File: config.mk
export PLATFORM = ihp-sg13g2
export DESIGN_NAME = video_raster_timing_gen_flat
export DESIGN_NICKNAME = d
export VERILOG_FILES = /design/src/rtl/video_raster_timing_gen_pkg.sv /design/src/rtl/video_raster_timing_gen_if.sv /design/src/rtl/video_raster_timing_gen_mod_ctr.sv /design/src/rtl/video_raster_timing_gen.sv /design/src/flat_wrapper.sv
export SDC_FILE = /design/constraint.sdc
export NUM_CORES = 1
export LEC_CHECK = 0
export ABC_AREA = 1
export BUFFER_PORTS_ARGS = -buffer_cell sg13g2_buf_2
export CAP_MARGIN = 20
export CORE_MARGIN = 18
export CORE_UTILIZATION = 50
export DETAILED_ROUTE_END_ITERATION = 12
export PLACE_DENSITY = 0.83
export REMOVE_ABC_BUFFERS = 1
export SETUP_SLACK_MARGIN = 0.3
export SLEW_MARGIN = 20
export SYNTH_ARGS = -nofsm -noshare
export SYNTH_HDL_FRONTEND = slang
export SYNTH_SLANG_ARGS = --single-unit
File: constraint.sdc
create_clock -name CK_i -period 3.36 [get_ports CK_i]
set_clock_uncertainty 0.2 [all_clocks]
set_input_delay 0.84 -clock CK_i [delete_from_list [all_inputs] [get_ports CK_i]]
set_output_delay 0.84 -clock CK_i [all_outputs]
set_load 0.005 [all_outputs]
File: src/rtl/video_raster_timing_gen_pkg.sv
// Shared raster geometry, flag types and decode helpers for the video timing slice.
// LED/font judges import this to size their HCTR/VCTR inputs.
package video_raster_timing_gen_pkg;

  localparam int CTR_W   = 9;
  localparam int FRAME_W = 8;
  localparam int VCTR_W  = 8;

  localparam int H_TOTAL  = 394;
  localparam int H_ACT    = 320;
  localparam int HS_START = 337;
  localparam int HS_WIDTH = 29;
  localparam int V_TOTAL  = 262;
  localparam int V_ACT    = 240;
  localparam int VS_START = 243;
  localparam int VS_WIDTH = 3;

  typedef struct packed {
    logic hsync;
    logic vsync;
    logic csync;
    logic de;
    logic sol;
    logic sof;
  } flags_t;

  // Window edges kept at 10 bits so START+WIDTH cannot overflow a 9-bit counter.
  typedef struct packed {
    logic [9:0] h_act;
    logic [9:0] hs_lo;
    logic [9:0] hs_hi;
    logic [9:0] v_act;
    logic [9:0] vs_lo;
    logic [9:0] vs_hi;
  } bounds_t;

  function automatic flags_t decode_flags(input logic [CTR_W-1:0] h,
                                          input logic [CTR_W-1:0] v,
                                          input bounds_t b);
    logic [9:0] h10;
    logic [9:0] v10;
    flags_t f;
    h10     = {1'b0, h};
    v10     = {1'b0, v};
    f.hsync = (h10 >= b.hs_lo) && (h10 < b.hs_hi);
    f.vsync = (v10 >= b.vs_lo) && (v10 < b.vs_hi);
    f.csync = f.vsync ? ~f.hsync : f.hsync;
    f.de    = (h10 < b.h_act) && (v10 < b.v_act);
    f.sol   = (h == '0);
    f.sof   = (h == '0) && (v == '0);
    return f;
  endfunction

  // Lines past 255 pin to 255 so they never alias an active line index.
  function automatic logic [VCTR_W-1:0] sat_line(input logic [CTR_W-1:0] v);
    return v[CTR_W-1] ? {VCTR_W{1'b1}} : v[VCTR_W-1:0];
  endfunction

endpackage

File: src/rtl/video_raster_timing_gen_if.sv
// Pixel-enable/restart inputs and the registered raster outputs of the timing generator.
interface video_raster_timing_gen_if;
  import video_raster_timing_gen_pkg::*;

  logic                CK_EE_i;
  logic                FRAME_RST_i;
  logic [CTR_W-1:0]    HCTRs_o;
  logic [VCTR_W-1:0]   VCTRs_o;
  logic [CTR_W-1:0]    VLINEs_o;
  logic                HSYNC_o;
  logic                VSYNC_o;
  logic                CSYNC_o;
  logic                DE_o;
  logic                SOL_o;
  logic                SOF_o;
  logic [FRAME_W-1:0]  FRAME_CTRs_o;

  modport master (
    input  CK_EE_i, FRAME_RST_i,
    output HCTRs_o, VCTRs_o, VLINEs_o, HSYNC_o, VSYNC_o, CSYNC_o,
           DE_o, SOL_o, SOF_o, FRAME_CTRs_o
  );

  modport slave (
    output CK_EE_i, FRAME_RST_i,
    input  HCTRs_o, VCTRs_o, VLINEs_o, HSYNC_o, VSYNC_o, CSYNC_o,
           DE_o, SOL_o, SOF_o, FRAME_CTRs_o
  );
endinterface

File: src/rtl/video_raster_timing_gen_mod_ctr.sv
// Modulo-N counter with enable, synchronous clear (priority) and a wrap carry.
// count_next is exposed so flag decode can be registered alongside the count.
module video_raster_timing_gen_mod_ctr #(
  parameter int WIDTH  = 9,
  parameter int MODULO = 394
) (
  input  logic             clk,
  input  logic             rst_n,
  input  logic             en,
  input  logic             clr,
  output logic [WIDTH-1:0] count,
  output logic [WIDTH-1:0] count_next,
  output logic             wrap
);
  localparam logic [WIDTH-1:0] LAST = WIDTH'(MODULO - 1);

  logic [WIDTH-1:0] count_reg;

  always_comb begin
    wrap       = en & ~clr & (count_reg == LAST);
    count_next = count_reg;
    if (clr) begin
      count_next = '0;
    end else if (en) begin
      count_next = wrap ? '0 : count_reg + WIDTH'(1);
    end
  end

  always_ff @(posedge clk or negedge rst_n) begin
    if (!rst_n) begin
      count_reg <= '0;
    end else begin
      count_reg <= count_next;
    end
  end

  assign count = count_reg;
endmodule

File: src/rtl/video_raster_timing_gen.sv
// Raster counters and syncs for the video pipe; one pixel per CK_EE_i enable.
// Flags decode the next-state counters and register with them, so all outputs are coherent.
module video_raster_timing_gen
  import video_raster_timing_gen_pkg::*;
#(
  parameter int C_H_TOTAL  = H_TOTAL,
  parameter int C_H_ACT    = H_ACT,
  parameter int C_HS_START = HS_START,
  parameter int C_HS_WIDTH = HS_WIDTH,
  parameter int C_V_TOTAL  = V_TOTAL,
  parameter int C_V_ACT    = V_ACT,
  parameter int C_VS_START = VS_START,
  parameter int C_VS_WIDTH = VS_WIDTH
) (
  input logic                       CK_i,
  input logic                       XARST_i,
  video_raster_timing_gen_if.master vid
);
  localparam bounds_t BOUNDS = '{
    h_act: 10'(C_H_ACT),
    hs_lo: 10'(C_HS_START),
    hs_hi: 10'(C_HS_START + C_HS_WIDTH),
    v_act: 10'(C_V_ACT),
    vs_lo: 10'(C_VS_START),
    vs_hi: 10'(C_VS_START + C_VS_WIDTH)
  };

  logic               ce;
  logic               frame_rst;
  logic               started_reg;
  logic               h_en, h_clr, h_wrap;
  logic               v_en, v_wrap;
  logic               f_en;
  logic               f_wrap_unused;
  logic [CTR_W-1:0]   h_count, h_next;
  logic [CTR_W-1:0]   v_count, v_next;
  logic [FRAME_W-1:0] f_count, f_next_unused;
  flags_t             flags_next, flags_reg;
  logic [VCTR_W-1:0]  vctr_next, vctr_reg;

  assign ce        = vid.CK_EE_i;
  assign frame_rst = vid.FRAME_RST_i;

  // The first enable after reset only presents (0,0); counting starts on the next one.
  assign h_en  = ce & started_reg;
  assign h_clr = ce & frame_rst;
  assign v_en  = h_en & h_wrap;
  assign f_en  = (v_en & v_wrap) | h_clr;

  video_raster_timing_gen_mod_ctr #(.WIDTH(CTR_W), .MODULO(C_H_TOTAL)) u_h_ctr (
    .clk        (CK_i),
    .rst_n      (XARST_i),
    .en         (h_en),
    .clr        (h_clr),
    .count      (h_count),
    .count_next (h_next),
    .wrap       (h_wrap)
  );

  video_raster_timing_gen_mod_ctr #(.WIDTH(CTR_W), .MODULO(C_V_TOTAL)) u_v_ctr (
    .clk        (CK_i),
    .rst_n      (XARST_i),
    .en         (v_en),
    .clr        (h_clr),
    .count      (v_count),
    .count_next (v_next),
    .wrap       (v_wrap)
  );

  video_raster_timing_gen_mod_ctr #(.WIDTH(FRAME_W), .MODULO(1 << FRAME_W)) u_f_ctr (
    .clk        (CK_i),
    .rst_n      (XARST_i),
    .en         (f_en),
    .clr        (1'b0),
    .count      (f_count),
    .count_next (f_next_unused),
    .wrap       (f_wrap_unused)
  );

  always_comb begin
    flags_next = decode_flags(h_next, v_next, BOUNDS);
    vctr_next  = sat_line(v_next);
  end

  // Flags load only on enable, so pulses hold across CK_EE_i=0 cycles.
  always_ff @(posedge CK_i or negedge XARST_i) begin
    if (!XARST_i) begin
      started_reg <= 1'b0;
      flags_reg   <= '0;
      vctr_reg    <= '0;
    end else if (ce) begin
      started_reg <= 1'b1;
      flags_reg   <= flags_next;
      vctr_reg    <= vctr_next;
    end
  end

  assign vid.HCTRs_o      = h_count;
  assign vid.VLINEs_o     = v_count;
  assign vid.VCTRs_o      = vctr_reg;
  assign vid.FRAME_CTRs_o = f_count;
  assign vid.HSYNC_o      = flags_reg.hsync;
  assign vid.VSYNC_o      = flags_reg.vsync;
  assign vid.CSYNC_o      = flags_reg.csync;
  assign vid.DE_o         = flags_reg.de;
  assign vid.SOL_o        = flags_reg.sol;
  assign vid.SOF_o        = flags_reg.sof;
endmodule

File: src/flat_wrapper.sv
// flat-port wrapper written by rule: the top's interface ports become plain ports
module video_raster_timing_gen_flat import video_raster_timing_gen_pkg::*;
#(
  parameter int C_H_TOTAL  = H_TOTAL,
  parameter int C_H_ACT    = H_ACT,
  parameter int C_HS_START = HS_START,
  parameter int C_HS_WIDTH = HS_WIDTH,
  parameter int C_V_TOTAL  = V_TOTAL,
  parameter int C_V_ACT    = V_ACT,
  parameter int C_VS_START = VS_START,
  parameter int C_VS_WIDTH = VS_WIDTH
)
  (CK_i, XARST_i, vid_CK_EE_i, vid_FRAME_RST_i, vid_HCTRs_o, vid_VCTRs_o, vid_VLINEs_o, vid_HSYNC_o, vid_VSYNC_o, vid_CSYNC_o, vid_DE_o, vid_SOL_o, vid_SOF_o, vid_FRAME_CTRs_o);
  video_raster_timing_gen_if vid_i ();
  input logic CK_i;
  input logic XARST_i;
  input wire logic [$bits(vid_i.CK_EE_i)-1:0] vid_CK_EE_i;
  input wire logic [$bits(vid_i.FRAME_RST_i)-1:0] vid_FRAME_RST_i;
  output wire logic [$bits(vid_i.HCTRs_o)-1:0] vid_HCTRs_o;
  output wire logic [$bits(vid_i.VCTRs_o)-1:0] vid_VCTRs_o;
  output wire logic [$bits(vid_i.VLINEs_o)-1:0] vid_VLINEs_o;
  output wire logic [$bits(vid_i.HSYNC_o)-1:0] vid_HSYNC_o;
  output wire logic [$bits(vid_i.VSYNC_o)-1:0] vid_VSYNC_o;
  output wire logic [$bits(vid_i.CSYNC_o)-1:0] vid_CSYNC_o;
  output wire logic [$bits(vid_i.DE_o)-1:0] vid_DE_o;
  output wire logic [$bits(vid_i.SOL_o)-1:0] vid_SOL_o;
  output wire logic [$bits(vid_i.SOF_o)-1:0] vid_SOF_o;
  output wire logic [$bits(vid_i.FRAME_CTRs_o)-1:0] vid_FRAME_CTRs_o;
  assign vid_i.CK_EE_i = vid_CK_EE_i;
  assign vid_i.FRAME_RST_i = vid_FRAME_RST_i;
  assign vid_HCTRs_o = vid_i.HCTRs_o;
  assign vid_VCTRs_o = vid_i.VCTRs_o;
  assign vid_VLINEs_o = vid_i.VLINEs_o;
  assign vid_HSYNC_o = vid_i.HSYNC_o;
  assign vid_VSYNC_o = vid_i.VSYNC_o;
  assign vid_CSYNC_o = vid_i.CSYNC_o;
  assign vid_DE_o = vid_i.DE_o;
  assign vid_SOL_o = vid_i.SOL_o;
  assign vid_SOF_o = vid_i.SOF_o;
  assign vid_FRAME_CTRs_o = vid_i.FRAME_CTRs_o;
  video_raster_timing_gen #(.C_H_TOTAL(C_H_TOTAL), .C_H_ACT(C_H_ACT), .C_HS_START(C_HS_START), .C_HS_WIDTH(C_HS_WIDTH), .C_V_TOTAL(C_V_TOTAL), .C_V_ACT(C_V_ACT), .C_VS_START(C_VS_START), .C_VS_WIDTH(C_VS_WIDTH)) u_core (.CK_i(CK_i), .XARST_i(XARST_i), .vid(vid_i));
endmodule
==> impl_results.md, run 1 <==
* Clk sink count at 41
* Root Driver: buf_4
* Switch share at ~18%
* Avg Cell Area, Syn at about 16 sq um
* Filler cell count at 396
* DP Wirelength at roughly 5600 um
* Clock transition at the registers of the reported paths at around 40 ps
* Max-slew headroom at 90.05%
* DIE AREA at between 10000 and 15000 sq um
* CP max FO at 5
* Postcts setup bufs at 0
* Cells after Synth at 233
* Peak supply drop at 0.002681 V
* Core Box Area at roughly 7100 sq um
* Pre-Repair DR Iteration Count at 4
* WL Metal4 at 229 um
* Synth top area cells: dfrbpq_1 54%, inv_1 5.7%, nand2_1 4.9%
* Sum of negative setup slack at 0 ps
* WS Path Type: in -> reg
* Hold Slack at ~94 ps
* Final WS setup at approximately 900 ps
* Net Switching at 0.0001906 W
* Max-fanout violation count at 0
* WL per Instance at roughly 23 um
* Setup violators final at 0
* GRT overflow at 0
* RSZ-0062 raised after global routing: false
* Dpl cells at approximately 280
* I/O pins at 44
* Worst slew pin tran at about 250 ps
* Count of input and output buffers at 43
* Final cell count without fillers at 299
* Inserted Diodes at 0
* Commonest non-fill, non-tap cell in the layout: inv_1
* Num rows at 22
* Vias per inst at 5.679
* Initial Util at a little over half
* Max-cap viol count at 0
* FMAX at 404.4 MHz
* Antenna violations before repair at 0
* Metal3 WL at slightly above 3000 um
* Internal at ~0.00088 W
* Gate power share at 10.4%
* Cts bufs inserted at 9
* Largest net degree at the start of global routing at 9
* Area delta synth->final at 16.27%
* Max-slew violations at 0
* Total Wirelength at just under 7000 um
* Distinct cells, synth at 27
* Sequential power share at roughly 69%
* Post-cts sizing count at 0
* Fin crit period at between 2000 and 2500 ps
* Clk Latency, worst-skew pair at approximately 230 ps
* First-pass GRT wire length at approximately 11000 um
* Die Width at 122.1 um
* Commonest cells after routing, fill and taps aside: 46 x inv_1, 43 x buf_2, 41 x dfrbpq_1, 25 x nand2_1, 23 x nor2_1
* Hold Vio Cnt, Final at 0
* Final #Nets at 298
* Die height at around 120 um
* CTS tree: done
* Pleak at between 150 and 200 nW
* CP startpoint kind: input pin
* TAP cells at 0
* Starting DRT DRC Count at 81
* Share of layout cells above drive strength 1 at approximately 24%
* Total power at between 0.001 and 0.0015 W
* Pwr dens at roughly 250 nW/um^2
* Crit path DAT at 2370 ps
* Status: completed
* Yosys warns at 1
* DRC violations left at 0
* Sequential element share of the synthesized area at a little over half
* Min-Delay Path Class: reg -> reg
* WL Metal2 at around 3500 um
* Nature of the critical path endpoint: flip-flop
* Synth top area share at 54.24%
* CP required at 3260 ps
* # hold bufs at CTS at 0
* GRT Total Usage at approximately 6.7%
* Routability congestion estimate at 0.4849
* Vias in the first global route at roughly 1700
* Synth area leader: dfrbpq_1
* Post-Syn Area at 3703 sq um
* Antenna viol nets, final at 0
* Clk pwr share at around 20%
* H-Tree Depth at 3
* Clock tree buffer depth at 2
* Yosys reg bits at 41
* Tcrit/Tclk final at ~74%
* DR vias at between 1500 and 2000
* DP Worst Slack at 653.3 ps
==> metrics by stage <==
step / util [%] / cell area [sq um]
CTS: 60.60 / 4306
global placement: 58.22 / 4137
detailed placement: 58.22 / 4137
finish: 60.60 / 4306
global route: 60.60 / 4306
floorplan: - / 3667
==> cells in the mapped netlist <==
master / instances
a21o_1: 5
a21oi_1: 12
a21oi_2: 2
a22oi_1: 4
and2_1: 1
buf_1: 3
buf_4: 1
dfrbpq_1: 41
inv_1: 39
mux2_1: 1
nand2_1: 25
nand2_2: 8
nand2b_1: 4
nand3_1: 20
nand3b_1: 1
nand4_1: 6
nor2_1: 23
nor2_2: 4
nor2b_1: 3
nor2b_2: 4
nor3_1: 4
nor3_2: 3
nor4_1: 2
o21ai_1: 4
or2_1: 2
xnor2_1: 8
xor2_1: 3
==> kinds of logic (layout without fill, tap and decap cells) <==
family	after synthesis	after routing	share of synthesized area, %
AOI/OAI and AO/OA	27	27	7.591
xor gates and xnor gates	11	11	4.312
buffers and inverters	43	109	6.713
DFF	41	41	54.24
muxes	1	1	0.4900
and+or+nand+nor	110	110	26.65
==> area by class of cell <==
cell class              count  area, sq um  area share [%]
flip-flops and latches     41         2009           46.65
multi-input cells         149         1446           33.59
repair buffers             54        469.9           10.91
inverters                  39        212.3           4.930
clock buffers               9        130.6           3.034
clock inverters             7        38.10          0.8850
==> metal layers <==
metal / vias to the layer above / part of all wire [%] / GRT usage [%]
Metal4: 0 / 3.4 / 0
Metal1: 913 / - / -
Metal3: 47 / 45 / 10.52
Metal2: 738 / 52 / 17.06
Metal5: - / 0 / 0
==> final timing paths <==
path,end,depth (start not counted),slack (ps),startpoint
setup / recovery,u_core.vid.CSYNC_o,13,890,vid_CK_EE_i
hold / removal,u_core.u_f_ctr.count[5],1,90,u_core.u_f_ctr.count[5]
setup reg to reg,u_core.vid.CSYNC_o,12,1370,u_core.u_h_ctr.count[0]
hold reg to reg,u_core.u_f_ctr.count[5],1,90,u_core.u_f_ctr.count[5]
max in group asynchronous,u_core.u_h_ctr.count[4],3,1780,XARST_i
min in group asynchronous,u_core.vid.VSYNC_o,1,640,XARST_i
==> power by group through the flow <==
stage               sequential (W)  combinational, W  clock [W]
detailed placement        0.000755          0.000114          0
global route              0.000750          0.000125   0.000239
finish                    0.000746          0.000112   0.000217
CTS                       0.000747          0.000114   0.000224
global placement          0.000754          0.000111          0
floorplan                 0.000751         0.0000533          0
==> critical path, stage by stage <==
cell      delay, ps
buf_2            80
nand3_1         220
nor2_2          140
nand3b_1        240
inv_1            80
nand2_1          80
nand2b_1         50
nand3_1         140
o21ai_1         130
nand2_1          90
a21oi_2          80
nand3_1         110
a21oi_1          90
(Power assumes the default switching activity.)
==> run 2: changes to the inputs <==
- clock period: 3.36 -> 2.45 ns (I/O delays scaled with it)
==> impl_results.md, run 2 (synthesized netlist as in run 1, its figures left out) <==
* Max-fanout violation count at 0
* Commonest non-fill, non-tap cell in the layout: inv_1
* Final #Nets at 318
* Vias in the first global route at roughly 1700
* Clk Latency, worst-skew pair at ~240 ps
* Largest net degree at the start of global routing at 9
* Commonest cells after routing, fill and taps aside: 46 x inv_1, 42 x buf_2, 41 x dfrbpq_1, 29 x buf_1, 24 x nand2_1
* Vias per inst at 5.621
* WL per Instance at between 20 and 25 um
* FF-to-FF setup slack at approximately 480 ps
* Sum of negative setup slack at 0 ps
* Post-layout instance area at ~4500 sq um
* Fin crit period at roughly 2100 ps
* Antenna viol nets, final at 0
* WS Path Type: in -> reg
* Tcrit/Tclk final at 85.19%
* Total power at roughly 0.0015 W
* Nature of the critical path endpoint: flip-flop
* Clk sink count at 41
* Metal4 global-route usage at 0%
* GRT overflow at 0
* Max-slew violations at 0
* Final cell count without fillers at roughly 320
* DP Worst Slack at about 80 ps
* Layer with the highest usage: Metal2
* Antenna violations before repair at 0
* Inserted Diodes at 0
* FMAX at approximately 480 MHz
* First-pass GRT wire length at between 10000 and 15000 um
* TAP cells at 0
* Root Driver: buf_4
* CP Cell Sequence: buf_8 > nand3_1 > buf_4 > nor2_2 > nand3b_1 > buf_1 > nand2_2 > nand2_2 > nand3_1 > buf_1 > inv_1 > nor4_1 > nand4_1 > nand2_1
* Starting DRT DRC Count at approximately 80
* GR Util Metal2 at 17.18%
* Slowest cell on crit path: nor4_1
* Hold path cells at 1
* Setup violators final at 0
* CP startpoint kind: input pin
* Min-delay src: u_core.u_f_ctr.count[1]
* Count of input and output buffers at 43
* Pre-Repair DR Iteration Count at 4
* Crit path largest cell delay at about 200 ps
* Reg2reg end: u_core.vid.SOF_o
* DP Wirelength at approximately 5300 um
* Crit path DAT at ~2000 ps
* Initial Util at a little over half
* # hold bufs at CTS at 0
* Area delta synth->final at 22.05%
* RSZ-0062 raised after global routing: false
* Peak supply drop at roughly 0.0033 V
* Pleak at 186.3 nW
* Cts bufs inserted at 9
* Num rows at 22
* Placed cell area at between 4000 and 5000 sq um
* DRC violations left at 0
* Max-slew headroom at between 90 and 100%
* Worst slew pin tran at 223.8 ps
* Final WS setup at between 300 and 400 ps
* Total Wirelength at 7116 um
* Routability congestion estimate at around 0.48
* Die height at approximately 120 um
* H-Tree Depth at 3
* Status: completed
* Worst R2R Start: u_core.u_h_ctr.count[3]
* GRT Total Usage at around 6.7%
* DR vias at 1793
* Die Width at 122.1 um
* Share of layout cells above drive strength 1 at a little over a quarter
* Pwr dens at about 330 nW/um^2
* Metal3 Use GR at between 10% and 20%
* Hold Path End: u_core.u_f_ctr.count[1]
* Hold Vio Cnt, Final at 0
* Min-Delay Path Class: reg -> reg
* Reg2reg path depth at 14
* Clock tree buffer depth at 2
* CP max FO at 5
* CP required at between 2000 and 2500 ps
* Max-cap viol count at 0
* Dpl cells at around 280
* I/O pins at 44
* Core Box Area at a little over 7000 sq um
* DIE AREA at approximately 15000 sq um
* CTS tree: done
* Clock transition at the registers of the reported paths at 50 ps
[run 2: changes by cell type in the layout (fill, tap and decap cells not counted), moves of 2 or more]
| cell | previous run | this run |
|---|---|---|
| a21oi_1 | 12 | 8 |
| a21oi_2 | 2 | 6 |
| buf_1 | 11 | 29 |
| buf_4 | 9 | 11 |
[run 2: routing by layer]
layer	wire length [um]	up-vias
Metal1	-	954
Metal2	3889	804
Metal3	3065	35
Metal4	162	0
Metal5	0	-
[run 2: report_power, final]
part	internal (W)	total, W	switching, W
sequential	0.000987	0.00102	0.0000357
combinational	0.0000862	0.000159	0.0000732
clock	0.000143	0.000305	0.000161
total	0.00122	0.00149	0.000270
[run 2: worst max-delay path by stage]
| stage | start | endpoint | slack (ps) |
|---|---|---|---|
| after floorplan | vid_CK_EE_i | u_core.vid.CSYNC_o | 260 |
| after detailed placement | vid_CK_EE_i | u_core.vid.VCTRs_o[4] | 80 |
| final | vid_CK_EE_i | u_core.vid.SOF_o | 360 |
| after global routing | vid_CK_EE_i | u_core.vid.SOF_o | 270 |
| after CTS | vid_CK_EE_i | u_core.vid.VCTRs_o[4] | 320 |
| after global placement | vid_CK_EE_i | u_core.vid.CSYNC_o | 130 |
[run 2: what timing repair did]
item                                    in CTS  in global routing
endpoints found under the setup margin       0                 16
resized for setup                            0                 12
setup buffers                                0                 19
[run 2: through the flow]
step,hold slack [ps],util [%]
finish,92.48,63.61
CTS,95.89,60.70
global route,109.7,63.61
detailed placement,80.87,58.32
global placement,74.82,58.32
floorplan,67.47,-
[run 2: critical path: cells and delay by family]
| family | cells | cell delay, ps |
|---|---|---|
| and+or+nand+nor | 9 | 930 |
| buffers and inverters | 5 | 460 |
[run 2: area by class of cell]
class	instances	area, sq um
fillers	372	2586
flip-flops and latches	41	2009
multi-input cells	149	1486
repair buffers	74	644.1
inverters	39	212.3
clock buffers	9	130.6
clock inverters	7	38.10
==> run 3: changes to the inputs <==
- BUFFER_PORTS_ARGS: -buffer_cell sg13g2_buf_2 -> -buffer_cell sg13g2_buf_4
==> impl_results.md, run 3 (synthesized netlist as in run 1, its figures left out) <==
* Status: completed
* Layer with the highest usage: Metal2
* TAP cells at 0
* DR vias at between 1500 and 2000
* Root Driver: buf_4
* DIE AREA at around 15000 sq um
* Core Box Area at roughly 7100 sq um
* Clk Latency, worst-skew pair at between 200 and 250 ps
* Tcrit/Tclk final at between 80% and 90%
* Commonest cells after routing, fill and taps aside: 51 x buf_4, 46 x inv_1, 41 x dfrbpq_1, 24 x nand2_1, 24 x buf_1
* Sum of negative setup slack at 0 ps
* Initial Util at between 50% and 60%
* Hold Slack at 88.74 ps
* Clk sink count at 41
* Min-Delay Path Class: reg -> reg
* Metal4 global-route usage at 0%
* Share of layout cells above drive strength 1 at 25.48%
* First-pass GRT wire length at 10920 um
* Pre-Repair DR Iteration Count at 4
* Antenna viol nets, final at 0
* Hold Vio Cnt, Final at 0
* Clk pwr share at ~20%
* Inserted Diodes at 0
* Internal at between 0.001 and 0.0015 W
* Vias in the first global route at between 1500 and 2000
* Clock tree buffer depth at 2
* Post-layout instance area at ~4700 sq um
* Largest net degree at the start of global routing at 9
* GRT Total Usage at just under 7%
* Commonest non-fill, non-tap cell in the layout: buf_4
* Pleak at approximately 180 nW
* Nature of the critical path endpoint: flip-flop
* Die height at around 120 um
* Clock transition at the registers of the reported paths at 40 ps
* Final #Nets at about 310
* Fin crit period at between 2000 and 2500 ps
* Max-slew violations at 0
* Max-fanout violation count at 0
* CP startpoint kind: input pin
* I/O pins at 44
* GR Util Metal2 at between 15 and 20%
* Final cell count without fillers at around 310
* Total Wirelength at just under 7000 um
* Count of input and output buffers at 43
* Starting DRT DRC Count at ~140
* Max-cap viol count at 0
* CTS tree: done
* Setup violators final at 0
* Max-slew headroom at roughly nine tenths
* Net Switching at 0.0002688 W
* Dpl cells at 284
* Sequential power share at 67.8%
* Worst slew pin tran at about 230 ps
* GRT overflow at 0
* CP required at around 2400 ps
* H-Tree Depth at 3
* Filler cell count at 370
* Metal3 Use GR at roughly a tenth
* Peak supply drop at ~0.0028 V
* Num rows at 22
* WL per Instance at around 22 um
* RSZ-0062 raised after global routing: false
* Die Width at between 100 and 150 um
* Vias per inst at between 5 and 6
* CP max FO at 6
* WS Path Type: in -> reg
* Crit path DAT at just under 2000 ps
* FMAX at 481.5 MHz
* Switch share at between 15 and 20%
* Placed cell area at approximately 4400 sq um
* Routability congestion estimate at around 0.48
* DRC violations left at 0
* DP Wirelength at approximately 5300 um
* Pwr dens at 322.5 nW/um^2
* Gate power share at 12.2%
* Area delta synth->final at 26.65%
* Cts bufs inserted at 9
* Antenna violations before repair at 0
## run 3: final timing paths
check,cells past startpoint,startpoint,end,slack [ps]
worst max-delay path,14,vid_CK_EE_i,u_core.vid.SOF_o,370
worst min-delay path,1,u_core.u_f_ctr.count[7],u_core.u_f_ctr.count[7],90
worst max register to register,15,u_core.u_h_ctr.count[3],u_core.vid.SOF_o,500
worst min register to register,1,u_core.u_f_ctr.count[7],u_core.u_f_ctr.count[7],90
max in group asynchronous,3,XARST_i,u_core.u_h_ctr.count[8],1190
min in group asynchronous,1,XARST_i,u_core.vid.VCTRs_o[4],390
## run 3: power by group through the flow
| stage | Clock, W | Sequential (W) | Combinational [W] |
|---|---|---|---|
| after global placement | 0 | 0.00104 | 0.000179 |
| after CTS | 0.000312 | 0.00103 | 0.000183 |
| after floorplan | 0 | 0.00103 | 0.0000731 |
| after global routing | 0.000337 | 0.00103 | 0.000204 |
| after detailed placement | 0 | 0.00104 | 0.000182 |
| final | 0.000302 | 0.00103 | 0.000185 |
## run 3: stage by stage
| stage | power, W | setup slack [ps] | utilization (%) |
|---|---|---|---|
| 6_report | 0.001513 | 373.1 | 66.01 |
| 5_1_grt | 0.001576 | 262.9 | 66.01 |
| 4_1_cts | 0.001523 | 316.9 | 64.22 |
| 3_5_place_dp | 0.001221 | 72.93 | 61.64 |
| 3_3_place_gp | 0.001216 | 114.7 | 61.64 |
| 2_1_floorplan | 0.001103 | 260.7 | - |
## run 3: critical path, cell delays in order
cell	delay [ps]
buf_8	60
nand3_1	130
nor2_2	100
buf_1	90
nand3b_1	160
inv_1	60
nand2_1	70
nand3_1	70
inv_1	60
nor2_1	120
nand3_1	140
nor4_2	160
nand4_1	120
nand2_1	50
## run 3: what timing repair did
action,in CTS,in global routing
gates resized for setup,0,7
setup buffers,2,12
endpoints found under the setup margin,1,13
pin swaps,1,13
hold buffers,0,0
## run 3: metal layers
metal   up-vias  wire length (um)
Metal1      943                 -
Metal2      771              3657
Metal3       44              3023
Metal4        0               184
Metal5        -                 0
## run 3: area by class of cell
cell class | count | area, sq um | area share (%)
sequential | 41 | 2009 | 42.82
multi-input combinational | 149 | 1475 | 31.45
timing repair buffer | 69 | 825.6 | 17.60
inverter | 39 | 212.3 | 4.526
clock buffer | 9 | 130.6 | 2.785
clock inverter | 7 | 38.10 | 0.8124
